## src/rtl/alu_arb_pkg.sv

```systemverilog
// Shared types and constants for the ALU arbiter/sequencer.
package alu_arb_pkg;

    // Sequencer states.
    typedef enum logic [1:0] {
        StIdle,
        StLaunch,
        StBusy,
        StResp
    } state_e;

    // ALU function encodings carried on funct3.
    localparam logic [2:0] Funct3AddSub = 3'd0;
    localparam logic [2:0] Funct3Sll    = 3'd1;
    localparam logic [2:0] Funct3Slt    = 3'd2;
    localparam logic [2:0] Funct3Sltu   = 3'd3;
    localparam logic [2:0] Funct3Xor    = 3'd4;
    localparam logic [2:0] Funct3Sr     = 3'd5;
    localparam logic [2:0] Funct3Or     = 3'd6;
    localparam logic [2:0] Funct3And    = 3'd7;

    // Width of the BUSY watchdog counter.
    localparam int unsigned TimeoutCntW = 8;

endpackage

```

## src/rtl/rr_arb2.sv

```systemverilog
// Two-way round-robin grant; purely combinational.
module rr_arb2 (
    input  logic       valid0_i,
    input  logic       valid1_i,
    input  logic       last_grant_i,  // index of the requester granted last
    output logic [1:0] grant_o        // one-hot
);

    // On a tie, favour the requester that was not granted last.
    always_comb begin
        grant_o = 2'b00;
        if (valid0_i && valid1_i) begin
            grant_o = last_grant_i ? 2'b01 : 2'b10;
        end else if (valid0_i) begin
            grant_o = 2'b01;
        end else if (valid1_i) begin
            grant_o = 2'b10;
        end
    end

endmodule

```

## src/rtl/alu_arb.sv

```systemverilog
// Arbiter and sequencer for the shared multi-cycle ALU.
// Two clients, round-robin grant, registered operands, one-cycle response pulse.
// Optional BUSY watchdog built when ALU_ARB_TIMEOUT_EN is defined.
module alu_arb
    import alu_arb_pkg::*;
#(
    parameter int unsigned TIMEOUT_CYCLES = 64
) (
    input  logic        clk_i,
    input  logic        rst_i,          // asynchronous, active-low

    input  logic        req0_valid_i,
    output logic        req0_ready_o,
    input  logic [31:0] req0_arg1_i,
    input  logic [31:0] req0_arg2_i,
    input  logic [2:0]  req0_funct3_i,
    input  logic        req0_subSr_i,

    input  logic        req1_valid_i,
    output logic        req1_ready_o,
    input  logic [31:0] req1_arg1_i,
    input  logic [31:0] req1_arg2_i,
    input  logic [2:0]  req1_funct3_i,
    input  logic        req1_subSr_i,

    output logic        rsp0_valid_o,
    output logic        rsp1_valid_o,
    output logic [31:0] rspRes_o,
    output logic        rspErr_o,

    output logic [31:0] aluArg1_o,
    output logic [31:0] aluArg2_o,
    output logic [2:0]  aluFunct3_o,
    output logic        aluSubSr_o,
    output logic        aluRun_o,
    input  logic [31:0] aluRes_i,
    input  logic        aluDone_i
);

    state_e      state_q, state_d;
    logic        last_grant_q, last_grant_d;
    logic        owner_q, owner_d;
    logic [31:0] arg1_q, arg1_d;
    logic [31:0] arg2_q, arg2_d;
    logic [2:0]  funct3_q, funct3_d;
    logic        subsr_q, subsr_d;
    logic        run_q, run_d;
    logic [31:0] res_q, res_d;
    logic [1:0]  grant;
    logic        tmo_hit;

    rr_arb2 u_rr_arb2 (
        .valid0_i     (req0_valid_i),
        .valid1_i     (req1_valid_i),
        .last_grant_i (last_grant_q),
        .grant_o      (grant)
    );

    // Next-state, capture and ready logic for the sequencer.
    always_comb begin
        state_d      = state_q;
        last_grant_d = last_grant_q;
        owner_d      = owner_q;
        arg1_d       = arg1_q;
        arg2_d       = arg2_q;
        funct3_d     = funct3_q;
        subsr_d      = subsr_q;
        run_d        = run_q;
        res_d        = res_q;
        req0_ready_o = 1'b0;
        req1_ready_o = 1'b0;

        unique case (state_q)
            StIdle: begin
                // Gate with reset so ready stays low while reset is held.
                req0_ready_o = grant[0] & rst_i;
                req1_ready_o = grant[1] & rst_i;
                if (grant != 2'b00) begin
                    owner_d      = grant[1];
                    last_grant_d = grant[1];
                    arg1_d       = grant[1] ? req1_arg1_i   : req0_arg1_i;
                    arg2_d       = grant[1] ? req1_arg2_i   : req0_arg2_i;
                    funct3_d     = grant[1] ? req1_funct3_i : req0_funct3_i;
                    subsr_d      = grant[1] ? req1_subSr_i  : req0_subSr_i;
                    run_d        = 1'b1;
                    state_d      = StLaunch;
                end
            end
            StLaunch: begin
                // Done is ignored here so a stale done is never taken.
                state_d = StBusy;
            end
            StBusy: begin
                if (aluDone_i || tmo_hit) begin
                    res_d   = aluDone_i ? aluRes_i : 32'd0;
                    run_d   = 1'b0;
                    state_d = StResp;
                end
            end
            StResp: begin
                state_d = StIdle;
            end
            default: begin
                state_d = StIdle;
            end
        endcase
    end

    // Sequencer state and datapath registers.
    always_ff @(posedge clk_i or negedge rst_i) begin
        if (!rst_i) begin
            state_q      <= StIdle;
            last_grant_q <= 1'b1;
            owner_q      <= 1'b0;
            arg1_q       <= '0;
            arg2_q       <= '0;
            funct3_q     <= '0;
            subsr_q      <= 1'b0;
            run_q        <= 1'b0;
            res_q        <= '0;
        end else begin
            state_q      <= state_d;
            last_grant_q <= last_grant_d;
            owner_q      <= owner_d;
            arg1_q       <= arg1_d;
            arg2_q       <= arg2_d;
            funct3_q     <= funct3_d;
            subsr_q      <= subsr_d;
            run_q        <= run_d;
            res_q        <= res_d;
        end
    end

`ifdef ALU_ARB_TIMEOUT_EN
    localparam logic [TimeoutCntW-1:0] TimeoutLast = TimeoutCntW'(TIMEOUT_CYCLES - 1);

    logic [TimeoutCntW-1:0] tmo_cnt_q, tmo_cnt_d;
    logic                   err_q, err_d;

    // Hit on the TIMEOUT_CYCLES-th BUSY cycle; done in that cycle still wins.
    assign tmo_hit = (state_q == StBusy) && (tmo_cnt_q == TimeoutLast);

    // Watchdog count and error flag for the response.
    always_comb begin
        tmo_cnt_d = tmo_cnt_q;
        err_d     = err_q;
        if (state_q == StLaunch) begin
            tmo_cnt_d = '0;
        end else if (state_q == StBusy) begin
            tmo_cnt_d = tmo_cnt_q + 1'b1;
            if (aluDone_i) begin
                err_d = 1'b0;
            end else if (tmo_hit) begin
                err_d = 1'b1;
            end
        end
    end

    // Watchdog registers.
    always_ff @(posedge clk_i or negedge rst_i) begin
        if (!rst_i) begin
            tmo_cnt_q <= '0;
            err_q     <= 1'b0;
        end else begin
            tmo_cnt_q <= tmo_cnt_d;
            err_q     <= err_d;
        end
    end

    assign rspErr_o = err_q;
`else
    // No watchdog: BUSY waits for done indefinitely.
    logic unused_timeout_cycles;
    assign unused_timeout_cycles = (TIMEOUT_CYCLES == 0);
    assign tmo_hit  = 1'b0;
    assign rspErr_o = 1'b0;
`endif

    assign rsp0_valid_o = (state_q == StResp) && !owner_q;
    assign rsp1_valid_o = (state_q == StResp) &&  owner_q;
    assign rspRes_o     = res_q;
    assign aluArg1_o    = arg1_q;
    assign aluArg2_o    = arg2_q;
    assign aluFunct3_o  = funct3_q;
    assign aluSubSr_o   = subsr_q;
    assign aluRun_o     = run_q;

endmodule

```

## config.mk

```make
export PLATFORM = ihp-sg13g2
export DESIGN_NAME = alu_arb
export DESIGN_NICKNAME = d
export VERILOG_FILES = /design/src/rtl/alu_arb_pkg.sv /design/src/rtl/rr_arb2.sv /design/src/rtl/alu_arb.sv
export SDC_FILE = /design/constraint.sdc
export NUM_CORES = 1
export LEC_CHECK = 0
export BUFFER_PORTS_ARGS = -buffer_cell sg13g2_buf_2
export CAP_MARGIN = 0
export CORE_ASPECT_RATIO = 1.75
export CORE_MARGIN = 25
export CORE_UTILIZATION = 52
export DETAILED_ROUTE_END_ITERATION = 16
export HOLD_SLACK_MARGIN = 0.12
export PLACE_DENSITY = 0.86
export SYNTH_ARGS = -nofsm -noshare
export SYNTH_HDL_FRONTEND = slang
export SYNTH_SLANG_ARGS = --single-unit
```

## constraint.sdc

```tcl
create_clock -name clk_i -period 1.73 [get_ports clk_i]
set_input_delay 0.173 -clock clk_i [delete_from_list [all_inputs] [get_ports clk_i]]
set_output_delay 0.173 -clock clk_i [all_outputs]
set_load 0.05 [all_outputs]
```

## ihp-sg13g2_excerpts/config.mk

```make
# Some lines of ihp-sg13g2/config.mk
# The design's config.mk overrides what is set with ?=.
export DONT_USE_CELLS += \
sg13g2_lgcp_1 \
sg13g2_sighold \
sg13g2_slgcp_1 \
sg13g2_dfrbp_2
export MIN_ROUTING_LAYER    ?= Metal2
export MAX_ROUTING_LAYER    ?= Metal5
```

## ihp-sg13g2_excerpts/tech.lef

```lef
# Some lines of ihp-sg13g2/lef/sg13g2_tech.lef
LAYER Metal2
  TYPE ROUTING ;
  DIRECTION VERTICAL ;
  PITCH 0.48 ;
  WIDTH 0.20 ;
END Metal2
LAYER Metal3
  TYPE ROUTING ;
  DIRECTION HORIZONTAL ;
  PITCH 0.42 ;
  WIDTH 0.20 ;
END Metal3
LAYER Metal4
  TYPE ROUTING ;
  DIRECTION VERTICAL ;
  PITCH 0.48 ;
  WIDTH 0.20 ;
END Metal4
LAYER Metal5
  TYPE ROUTING ;
  DIRECTION HORIZONTAL ;
  PITCH 0.42 ;
  WIDTH 0.20 ;
END Metal5
# Some lines of ihp-sg13g2/lef/sg13g2_stdcell.lef
SITE CoreSite
  CLASS CORE ;
  SIZE 0.48 BY 3.78 ;
END CoreSite
```

## ihp-sg13g2_excerpts/setRC.tcl

```tcl
# Some lines of ihp-sg13g2/setRC.tcl
# Resistance in kohm and capacitance in pF, per um of wire. Final timing uses extracted values instead.
set_layer_rc -layer Metal2 -resistance 2.53519E-03 -capacitance 1.69121E-04
set_layer_rc -layer Metal3 -resistance 1.54329E-03 -capacitance 1.82832E-04
set_layer_rc -layer Metal4 -resistance 6.31424E-04 -capacitance 1.66454E-04
set_layer_rc -layer Metal5 -resistance 6.84051E-04 -capacitance 8.57431E-05
set_wire_rc -signal -resistance 2.07259E-03 -capacitance 1.73072E-04
set_wire_rc -clock -resistance 2.48603E-03 -capacitance 1.44812E-04
```

## ihp-sg13g2_excerpts/cells.lib

```liberty
/* Excerpt of the cell library that the flow read, with its values unchanged. Cells: for some kinds
   of gate, the type with the most total area after synthesis of run 1. Some cells of the worst
   setup path after synthesis of run 1 are included. Delay tables are given for some arcs of that
   path. Other cells, attributes and tables are omitted. */
/* ihp-sg13g2/lib/sg13g2_stdcell_typ_1p20V_25C.lib */
library (sg13g2_stdcell_typ_1p20V_25C) {
  delay_model : table_lookup;
  capacitive_load_unit (1,pf);
  leakage_power_unit : "1pW";
  time_unit : "1ns";
  voltage_unit : "1V";
  nom_temperature : 25;
  nom_voltage : 1.2;
  operating_conditions (sg13g2_stdcell_typ_1p20V_25C) {
    process : 1;
    temperature : 25;
    voltage : 1.2;
  }
  lu_table_template (TIMING_DELAY_7x7ds1) {
    variable_1 : input_net_transition;
    variable_2 : total_output_net_capacitance;
  }
  cell (sg13g2_and3_1) {
    area : 12.7008;
    pin (X) {
      direction : "output";
      function : "(A*B*C)";
      timing () {
        related_pin : "C";
        timing_sense : positive_unate;
        timing_type : combinational;
        cell_rise (TIMING_DELAY_7x7ds1) {
          index_1 ("0.0186, 0.0966, 0.174, 0.3294, 0.6408, 1.263, 2.5074");
          index_2 ("0.001, 0.0234, 0.039, 0.0648, 0.108, 0.18, 0.3");
          values ( \
            "0.102966, 0.178324, 0.22243, 0.294124, 0.413739, 0.612853, 0.944214", \
            "0.132, 0.208011, 0.252019, 0.323793, 0.443281, 0.642261, 0.973695", \
            "0.152779, 0.230248, 0.274508, 0.346346, 0.466001, 0.665074, 0.997022", \
            "0.18448, 0.264937, 0.309197, 0.381143, 0.500783, 0.699853, 1.03113", \
            "0.230182, 0.31692, 0.361601, 0.433694, 0.553215, 0.752401, 1.08406", \
            "0.288852, 0.39, 0.4359, 0.508476, 0.62829, 0.827051, 1.15799", \
            "0.366046, 0.489932, 0.541633, 0.617824, 0.73948, 0.938305, 1.27002" \
          );
        }
      }
    }
    pin (A) {
      direction : "input";
      capacitance : 0.00253572;
    }
    pin (B) {
      direction : "input";
      capacitance : 0.00251441;
    }
    pin (C) {
      direction : "input";
      capacitance : 0.00252248;
    }
  }
  cell (sg13g2_buf_4) {
    area : 14.5152;
    pin (X) {
      direction : "output";
      function : "A";
      timing () {
        related_pin : "A";
        timing_sense : positive_unate;
        timing_type : combinational;
        cell_rise (TIMING_DELAY_7x7ds1) {
          index_1 ("0.0186, 0.0966, 0.174, 0.3294, 0.6408, 1.263, 2.5074");
          index_2 ("0.001, 0.0936, 0.156, 0.2592, 0.432, 0.72, 1.2");
          values ( \
            "0.0708627, 0.146472, 0.190494, 0.262318, 0.382614, 0.582578, 0.915767", \
            "0.112562, 0.189354, 0.233147, 0.305124, 0.425221, 0.625319, 0.958699", \
            "0.142069, 0.221334, 0.264958, 0.336668, 0.456993, 0.657009, 0.989728", \
            "0.186016, 0.270647, 0.313167, 0.384914, 0.504516, 0.704125, 1.03711", \
            "0.250398, 0.343617, 0.387176, 0.458528, 0.576566, 0.774763, 1.10751", \
            "0.343592, 0.452729, 0.497676, 0.567669, 0.685707, 0.882699, 1.21466", \
            "0.476174, 0.609273, 0.659483, 0.731131, 0.84833, 1.04444, 1.3752" \
          );
        }
      }
    }
    pin (A) {
      direction : "input";
      capacitance : 0.00370215;
    }
  }
  cell (sg13g2_dfrbpq_1) {
    area : 48.9888;
    cell_leakage_power : 510.516;
    pin (Q) {
      direction : "output";
      function : "IQ";
      timing () {
        related_pin : "CLK";
        timing_sense : non_unate;
        timing_type : rising_edge;
        cell_fall (TIMING_DELAY_7x7ds1) {
          index_1 ("0.0186, 0.0966, 0.174, 0.3294, 0.6408, 1.263, 2.5074");
          index_2 ("0.001, 0.0234, 0.039, 0.0648, 0.108, 0.18, 0.3");
          values ( \
            "0.154285, 0.209118, 0.243731, 0.300859, 0.396453, 0.555453, 0.820278", \
            "0.191894, 0.246853, 0.281603, 0.338701, 0.434144, 0.593605, 0.857955", \
            "0.217177, 0.272107, 0.306819, 0.363899, 0.459339, 0.618299, 0.883161", \
            "0.253708, 0.308658, 0.343414, 0.400468, 0.495945, 0.654813, 0.919667", \
            "0.304544, 0.359502, 0.394272, 0.451322, 0.546755, 0.705678, 0.97054", \
            "0.373717, 0.428682, 0.463415, 0.520528, 0.615938, 0.774976, 1.03977", \
            "0.460282, 0.51517, 0.549932, 0.607023, 0.702482, 0.861511, 1.12629" \
          );
        }
      }
    }
    pin (CLK) {
      direction : "input";
      capacitance : 0.00276968;
    }
    pin (D) {
      direction : "input";
      capacitance : 0.00141962;
    }
    pin (RESET_B) {
      direction : "input";
      capacitance : 0.00508666;
    }
    ff (IQ,IQN) {
      clear : "RESET_B'";
      clocked_on : "CLK";
      next_state : "D";
    }
  }
  cell (sg13g2_nand4_1) {
    area : 10.8864;
    cell_leakage_power : 91.5718;
    pin (Y) {
      direction : "output";
      function : "!(A*B*C*D)";
    }
    pin (A) {
      direction : "input";
      capacitance : 0.00287103;
    }
    pin (B) {
      direction : "input";
      capacitance : 0.00301034;
    }
    pin (C) {
      direction : "input";
      capacitance : 0.00302907;
    }
    pin (D) {
      direction : "input";
      capacitance : 0.00299934;
    }
  }
  cell (sg13g2_o21ai_1) {
    area : 9.072;
    cell_leakage_power : 126.64;
    pin (Y) {
      direction : "output";
      function : "!((A1+A2)*B1)";
    }
    pin (A1) {
      direction : "input";
      capacitance : 0.00337155;
    }
    pin (A2) {
      direction : "input";
      capacitance : 0.0033406;
    }
    pin (B1) {
      direction : "input";
      capacitance : 0.00320963;
    }
  }
}
```

# [Yosys cells after proc, flatten, opt, wreduce, memory -nomap -nowiden]
# Index checks and enable logic that the tools add are counted.
[totals] reg_bits=105 out_inout_bits=106 in_bits=173
[classes] bitwise=2 eq_ne=5 n_reduce_logical=11 n_mux=16
[ops] cell="32-bit 2-to-1 mux" n=2
[ops] cell="2-bit 2-to-1 mux" n=6
[ops] cell="2-bit one-hot mux with 4 select lines" n=1
[ops] cell="2-bit AND reduction" n=3
[ops] cell="1-bit 2-to-1 mux" n=5
[ops] cell="2-bit == test (second input constant)" n=2
[ops] cell="2-bit inequality test (second input constant)" n=2
[ops] cell="2-bit nonzero test" n=2
[ops] cell="1-bit logical AND" n=3
[ops] cell="3-bit 2-to-1 mux" n=1
[ops] cell="3-bit AND reduction" n=1
[ops] cell="1-bit AND" n=2
[ops] cell="2-bit by 1-bit == test with 1-bit output (second input constant)" n=1
[ops] cell="2-bit zero test" n=1
[ops] cell="1-bit one-hot mux with 2 select lines" n=1
[ops] cell="1-bit zero test" n=1

# [Longest topological paths before layout]
# Gate-level depths: netlist of run 1.
[depth] word_depth=6 ltp_mapped=7 mapped_depth_nobuf=3

# [Hierarchy]
# Synthesis of run 1 repeated with hierarchy kept, for this count alone.
[unflattened] cells_unflattened=486 area_unflattened_um2=9532.9
[modules_own_cells] module="alu_arb" n_inst=1 area_per_inst_um2=9500.2 cells_per_inst=482 seq_area_each_um2=5143.8
[modules_own_cells] module="rr_arb2" n_inst=1 area_per_inst_um2=32.7 cells_per_inst=4 seq_area_each_um2=0.0

# [Worst setup path before layout of run 1]
# No wires, ideal clock.
[synth_timing] path_kind="register to output" startpoint="register state_q[0]" endpoint="output req1_ready_o" path_buffers=2 t_required_ps=1557 setup_slack_ps=752 arrival_ps=805 path_stages_with_launch=6 cell_sequence="dfrbpq_1 -> nor2_1 -> buf_4 -> buf_8 -> and3_1 -> and2_1"
[synth_between] elab_chain_len=2
[synth_rtl] item="start, declared" line_no="alu_arb.sv:40" rtl="state_e state_q, state_d;"
[synth_rtl] item="start signal, assigned" line_no="alu_arb.sv:112" rtl="state_q <= StIdle;"
[synth_rtl] item="start signal, assigned" line_no="alu_arb.sv:122" rtl="state_q <= state_d;"
[synth_rtl] item="2-bit zero test" line_no="alu_arb.sv:73" rtl="unique case (state_q)"
[synth_rtl] item="1-bit 2-to-1 mux" line_no="alu_arb.sv:73"
[synth_rtl] item="end, declared" line_no="alu_arb.sv:20" rtl="output logic req1_ready_o,"
# Every way passes these cells.

# [Worst setup path in the final report of run 1]
[layout_timing] startpoint="register state_q[0]" endpoint="register funct3_q[0] (netlist: aluFunct3_o[0])"
[layout_between] elab_chain_len=2
[layout_rtl] item="2-bit zero test" line_no="alu_arb.sv:73"
[layout_rtl] item="2-bit AND reduction (no source line)"
[layout_rtl] item="end signal, assigned" line_no="alu_arb.sv:127" rtl="funct3_q <= funct3_d;"
[layout_rtl] item="end, declared" line_no="alu_arb.sv:45" rtl="logic [2:0] funct3_q, funct3_d;"
# Every way passes these cells.
# A chain may end at the register's enable or synchronous reset.

# [Cells and area after synthesis of run 1, for the excerpt's cell types]
[synth_cell_usage] lib_cell="dfrbpq_1" n=105 total_area_um2=5143.8
[synth_cell_usage] lib_cell="nand4_1" n=136 total_area_um2=1480.6
[synth_cell_usage] lib_cell="o21ai_1" n=68 total_area_um2=616.9
[synth_cell_usage] lib_cell="buf_4" n=13 total_area_um2=188.7
[synth_cell_usage] lib_cell="and3_1" n=2 total_area_um2=25.4
[synth_cell_usage] lib_cell="other types (19)" n=177 total_area_um2=2346.0
[synth_cell_usage] lib_cell="all cells" n=501 total_area_um2=9801.4

# [Worst setup path after synthesis of run 1, arc by arc]
# No wires, ideal clock.
[synth_launch] path_kind="register to output" launch_clock_arrival_ns=0.0000
[synth_arcs] lib_cell="dfrbpq_1" pins="CLK->Q" edges="rise->fall" in_slew_ns=0.0000 fanout=5 load_pF=0.0163 arc_delay_ns=0.1826
[synth_arcs] lib_cell="nor2_1" pins="A->Y" edges="fall->rise" in_slew_ns=0.0582 fanout=1 load_pF=0.0039 arc_delay_ns=0.0712
[synth_arcs] lib_cell="buf_4" pins="A->X" edges="rise->rise" in_slew_ns=0.0576 fanout=4 load_pF=0.0338 arc_delay_ns=0.1187
[synth_arcs] lib_cell="buf_8" pins="A->X" edges="rise->rise" in_slew_ns=0.0514 fanout=10 load_pF=0.0357 arc_delay_ns=0.0855
[synth_arcs] lib_cell="and3_1" pins="C->X" edges="rise->rise" in_slew_ns=0.0325 fanout=2 load_pF=0.0055 arc_delay_ns=0.1234
[synth_arcs] lib_cell="and2_1" pins="B->X" edges="rise->rise" in_slew_ns=0.0422 fanout=1 load_pF=0.0500 arc_delay_ns=0.2234
[synth_path_end] arrival_ns=0.8049 t_required_ns=1.5570 setup_slack_ns=0.7521

==> results of run 1 <==
-- area by class of cell --
| class | count | area, um2 |
|---|---|---|
| Tie cell | 1 | 7.258 |
| Fill cell | 509 | 2785 |
| Clock buffer | 17 | 749.3 |
| Timing Repair Buffer | 562 | 6111 |
| Clock inverter | 7 | 38.10 |
| Sequential cell | 105 | 5144 |
| Inverter | 2 | 10.89 |
| Multi-Input combinational cell | 324 | 3489 |
-- cell families after synthesis --
group | after synthesis
buf+inv | 71
simple gates | 221
compound gates | 70
flops | 105
other cells | 1
mux | 32
xor+xnor | 1
-- power by group --
| group | internal (mW) | total, mW | switching, mW |
|---|---|---|---|
| registers | 4.93 | 5.43 | 0.504 |
| clock network | 1.40 | 2.13 | 0.731 |
| logic | 2.71 | 6.67 | 3.96 |
| total | 9.03 | 14.2 | 5.20 |
-- worst max-delay path, stage by stage, from the launching register on --
cell and delay, ps:
dfrbpq_1 210, or2_1 230, buf_1 210, buf_1 170, o21ai_1 150, nand3_1 140
dlygate4sd3_1 410
-- cells in the mapped netlist, drive strengths merged --
cell	instances	share of area [%]
tielo	1	0.074
and3	2	0.26
buf	69	12
o21ai	68	6.3
inv	2	0.11
a21oi	2	0.19
nand2b	2	0.24
dfrbpq	105	52
nand2	5	0.41
xor2	1	0.15
or2	1	0.093
mux2	32	5.9
nand3b	1	0.13
nor2	4	0.33
nand3	68	6.3
nand4	136	15
and2	2	0.19
-- path summary, 6_finish.rpt --
path	from	to	slack [ps]	cells past startpoint
min	req1_arg2_i[12]	aluArg2_o[12]$_DFFE_PN0P_	130	3
min reg2reg	aluRun_o$_DFFE_PN0P_	aluRun_o$_DFFE_PN0P_	310	2
max reg2reg	state_q[0]$_DFFE_PN0P_	aluFunct3_o[0]$_DFFE_PN0P_	90	6
max	state_q[0]$_DFFE_PN0P_	aluFunct3_o[0]$_DFFE_PN0P_	90	6
min in group asynchronous	rst_i	aluArg1_o[15]$_DFFE_PN0P_	260	2
max in group asynchronous	rst_i	rspRes_o[24]$_DFFE_PN0P_	940	4
-- registers in the layout, indices dropped and copies added, names as in the netlist --
signal	count
aluRun_o	1
aluArg2_o	32
aluFunct3_o	3
state_q	2
aluArg1_o	32
rspRes_o	32
aluSubSr_o	1
owner_q	1
last_grant_q	1
-- what timing repair did --
action | 4_1_cts | 5_1_grt
endpoints found under the setup margin | 0 | 18
hold buffers | 166 | 0
gates resized for setup | 0 | 8
hold endpoints to repair | 100 | 0
-- routing by layer --
metal	part of all wire (%)	vias to the layer above	track usage [%]
Metal1	-	3030	-
Metal2	48	3407	37.76
Metal3	40	639	19.00
Metal4	12	15	3.236
Metal5	0.092	-	0
-- per-stage QoR --
step	instance area [um2]	instances	setup slack [ps]
after floorplan	9801	501	752.1
after global placement	12030	827	516.9
after detailed placement	12030	828	434.0
after CTS	15530	1018	72.14
after global routing	15550	1018	13.53
final	15550	1018	89.33
-- cells in the final DEF (no fill, tap or decap) --
cell	instances
buf_2	286
buf_1	109
dlygate4sd3_1	166
buf_8	1
nand2_1	4
nand2b_1	1
and2_1	2
nand2b_2	1
nand3_1	68
and3_1	2
dfrbpq_1	105
nand2_2	1
inv_1	9
o21ai_1	68
nor2_1	3
a21oi_1	2
buf_16	16
xor2_1	1
nand3b_1	1
nand4_1	136
nor2_2	1
tielo	1
or2_1	1
mux2_1	32
buf_4	1
==> results.cfg, run 1 <==
[clock_tree]
cts_root_buffer = buf_8
clkTransAtPathRegs_ps = 30
tritoncts = built
clk_latency_ps = 290
clockBufferDepth = 2
cts_max_level = 4
cts_buffers = 17
cts_setup_buffers = 0
clkSinkCount = 105

[routing]
wl_metal4_um = 4786
antenna_left = 0
drtIter0Drc = 817
avgViaCountPerCell = 6.966
dr_wl_metal3_um = 15440
drt-pass1-iter-count = 5
detailroute.via_count = 7091
drc_errors = 0
wl_per_cell_um = 38.32
metal2_length_um = 18750
wirelength_um = 39010

[timing]
fmax_mhz = 609.5
rsz0062_at_grt = no
worst_pin_slew_ps = 298.7
final.min_clock_period_ps = 1641
maxSlewViolCount = 0
relSlewSlack_pct = 88.09
setup_tns_ps = 0
min_period_over_period_pct = 94.84
skew_ps = 4.606
hold_viol_final = 0
drv_fanout = 1
holdWs_ps = 133.9
finalSetupViolations = 0

[logic_synthesis]
yosysSeqAreaShare_pct = 52.48
yosysWarnings = 1
yosys.area_share.simple_pct = 23.05
synth_compound_area_share_pct = 6.479
ys_seq_elements = 105
syn-instance-count = 501
synthMuxAreaShare_pct = 5.924
post_synth_instance_area_mm2 = 0.009801
syn_nets = 674
synth.avg_cell_area_um2 = 19.56
ys_types = 24
synth-xor-area-share_pct = 0.1481
synth_comb_area_leader = simple AND/OR/NAND/NOR gates

[critical_path]
worstSetupEndpointType = register
cp_max_fo = 8
required_ps = 1910
cp.arrival_ps = 1820
critPathKind = register to register
crit_path_start_kind = register

[grt]
overflow = 0
grt_antenna_before_repair = 0
grt_first_pass_wirelength_um = 55770
grt_max_degree = 17
grt_util_all_layers_pct = 14.38
grt_pass1_vias = 6786

[worst_hold_path]
holdCritPathClass = input pin to register

[die]
num_rows = 47
die_w_um = 153.8
initial_core_util_pct = 53.46
taps = 0
die_y_um = 231.6
die_area_mm2 = 0.03562
io_pins = 279
coreArea_mm2 = 0.01833

[placed_design]
gp_congestion = 0.6170
dp_hpwl_um = 25100
port_buffers = 277

[status]
status = complete, but fails checks
violations = max-fanout violations

[finish]
drive_gt1_share_pct = 30.16
syn2layout_area_growth_pct = 58.64
nNetsFinal = 1186
final_util_pct = 84.81
n_antenna_cell = 0

[power_and_ir_drop]
p_leak_nw = 363.7
power.density_mw_per_mm2 = 915.1
total_power_mw = 14.23
ir_worst_vdd_v = 0.01296

[flow_run]
drv_cap = 0
Note: power is estimated with default switching activity, not from simulation.
==> run 2: changes to the inputs <==
Clock period 1.73 ns to 2 ns, I/O delays scaled along.
==> run 2 against run 1 <==
The flow still finishes with violations (max-fanout violations). Power decreased by 15%. Flip-flop and latch count unchanged. Cell count decreased by 1.8%. Global-route usage decreased by 0.40 points. Utilization decreased by 1.2 points. Fmax decreased by 9.5%. Sequential share of layout area increased by 0.49 points. Highest routed layer unchanged.
==> results.cfg, run 2 (synthesis results as in run 1) <==
[timing]
hold_viol_final = 0
maxSlewViolCount = 0
relSlewSlack_pct = 83.57
worst_pin_slew_ps = 412.0
fmax_mhz = 551.5
holdWs_ps = 133.3
setup_tns_ps = 0
min_period_over_period_pct = 90.67
drv_fanout = 1
skew_ps = 5.446
final.min_clock_period_ps = 1813
rsz0062_at_grt = no
finalSetupViolations = 0

[worst_hold_path]
hp-start = req1_arg1_i[13]
holdCritPathClass = input pin to register

[die]
die_w_um = 153.8
die_y_um = 231.6
initial_core_util_pct = 53.46
num_rows = 47
io_pins = 279
die_area_mm2 = 0.03562
taps = 0
coreArea_mm2 = 0.01833

[finish]
regArea_mm2 = 0.005144
n_antenna_cell = 0
final_common_cell = buf_2
final_cell_mix = buf_2, dlygate4sd3_1, nand4_1, dfrbpq_1, buf_1
syn2layout_area_growth_pct = 56.31
n_fill_cell = 494
multi_input_area_mm2 = 0.003489
drive_gt1_share_pct = 30.50
instances_no_fill = 1000
nNetsFinal = 1168

[grt]
grt_antenna_before_repair = 0
overflow = 0
grt_util_all_layers_pct = 13.98
grt_pass1_vias = 6573
grt_max_degree = 17
grt_first_pass_wirelength_um = 54300

[critical_path]
cp_max_fo = 8
critPathKind = register to register
rr_startpoint = state_q[0]$_DFFE_PN0P_
critPathMaxStageDelay_ps = 380
cp.buffers_inverters = 5
slowest_stage = dlygate4sd3_1
crit_family = buffers and inverters
critPathLaunch = state_q[0]$_DFFE_PN0P_
required_ps = 2180
path_cells = nor2_1, buf_4, buf_2, buf_1, buf_1, nand4_1, nand3_1, dlygate4sd3_1
worstSetupEndpointType = register
crit_path_start_kind = register
cp.arrival_ps = 1990
crit_path_frequent_cell = buf_1

[routing]
drt-pass1-iter-count = 5
avgViaCountPerCell = 6.872
wirelength_um = 38060
drtIter0Drc = 800
top_layer = Metal5
dr_wl_metal3_um = 15300
drc_errors = 0
metal2_length_um = 18600
wl_metal4_um = 4152
antenna_left = 0
detailroute.via_count = 6872
wl_per_cell_um = 38.06

[clock_tree]
clkTransAtPathRegs_ps = 30
clkSinkCount = 105
cts_max_level = 4
clk_latency_ps = 300
clockBufferDepth = 2
cts_buffers = 17
cts_resized = 0
tritoncts = built
cts_root_buffer = buf_8

[power_and_ir_drop]
p_leak_nw = 380.3
power.density_mw_per_mm2 = 790.6
ir_worst_vdd_v = 0.007281

[placed_design]
dp.cells = 821
port_buffers = 277
gp_congestion = 0.6195
dp_hpwl_um = 24970

[flow_run]
drv_cap = 0

[status]
status = complete, but fails checks
violations = max-fanout violations
[run 2: cell type report]
type	instances	area share (%)
clock buffers	17	4.891
clock inverters	7	0.2487
inverters	2	0.07106
multi-input cells	324	22.77
flip-flops and latches	105	33.57
tie cells	1	0.04737
repair buffers	544	38.39
[run 2: path summary, 6_finish.rpt]
check                                            endpoint  slack [ps]  cells past startpoint
worst max-delay path            aluArg1_o[21]$_DFFE_PN0P_         190                      8
worst min-delay path            aluArg1_o[13]$_DFFE_PN0P_         130                      3
worst max register to register  aluArg1_o[21]$_DFFE_PN0P_         190                      8
worst min register to register       aluRun_o$_DFFE_PN0P_         290                      2
max in group asynchronous        rspRes_o[31]$_DFFE_PN0P_        1160                      4
min in group asynchronous          state_q[1]$_DFFE_PN0P_         170                      1
[run 2: metal layers]
layer	track usage, %	vias to the layer above
Metal5	0	-
Metal4	1.977	9
Metal3	19.29	557
Metal2	36.84	3308
Metal1	-	2998
[run 2: worst register-to-register path, delay by kind of cell, from the launching register on]
family | cells | stage delay (ps)
simple gates | 3 | 450
buf+inv | 5 | 1040
flops | 1 | 210
[run 2: power by group]
part           switching [mW]  internal [mW]
Clock                   0.632           1.21
Combinational            3.38           2.21
Sequential              0.424           4.26
[run 2: per-stage QoR]
step / power [mW] / util, % / setup slack [ps] / instance area (um2)
global placement: 8.927 / 65.46 / 721.7 / 12000
floorplan: 8.069 / - / 995.1 / 9801
finish: 12.11 / 83.56 / 186.7 / 15320
detailed placement: 9.068 / 65.46 / 649.7 / 12000
CTS: 11.80 / 83.21 / 326.3 / 15260
global route: 12.53 / 83.56 / 80.90 / 15320
[run 2: what timing repair did]
action	4_1_cts	5_1_grt
endpoints found under the hold margin	95	3
hold buffers	151	4
setup buffers	0	0
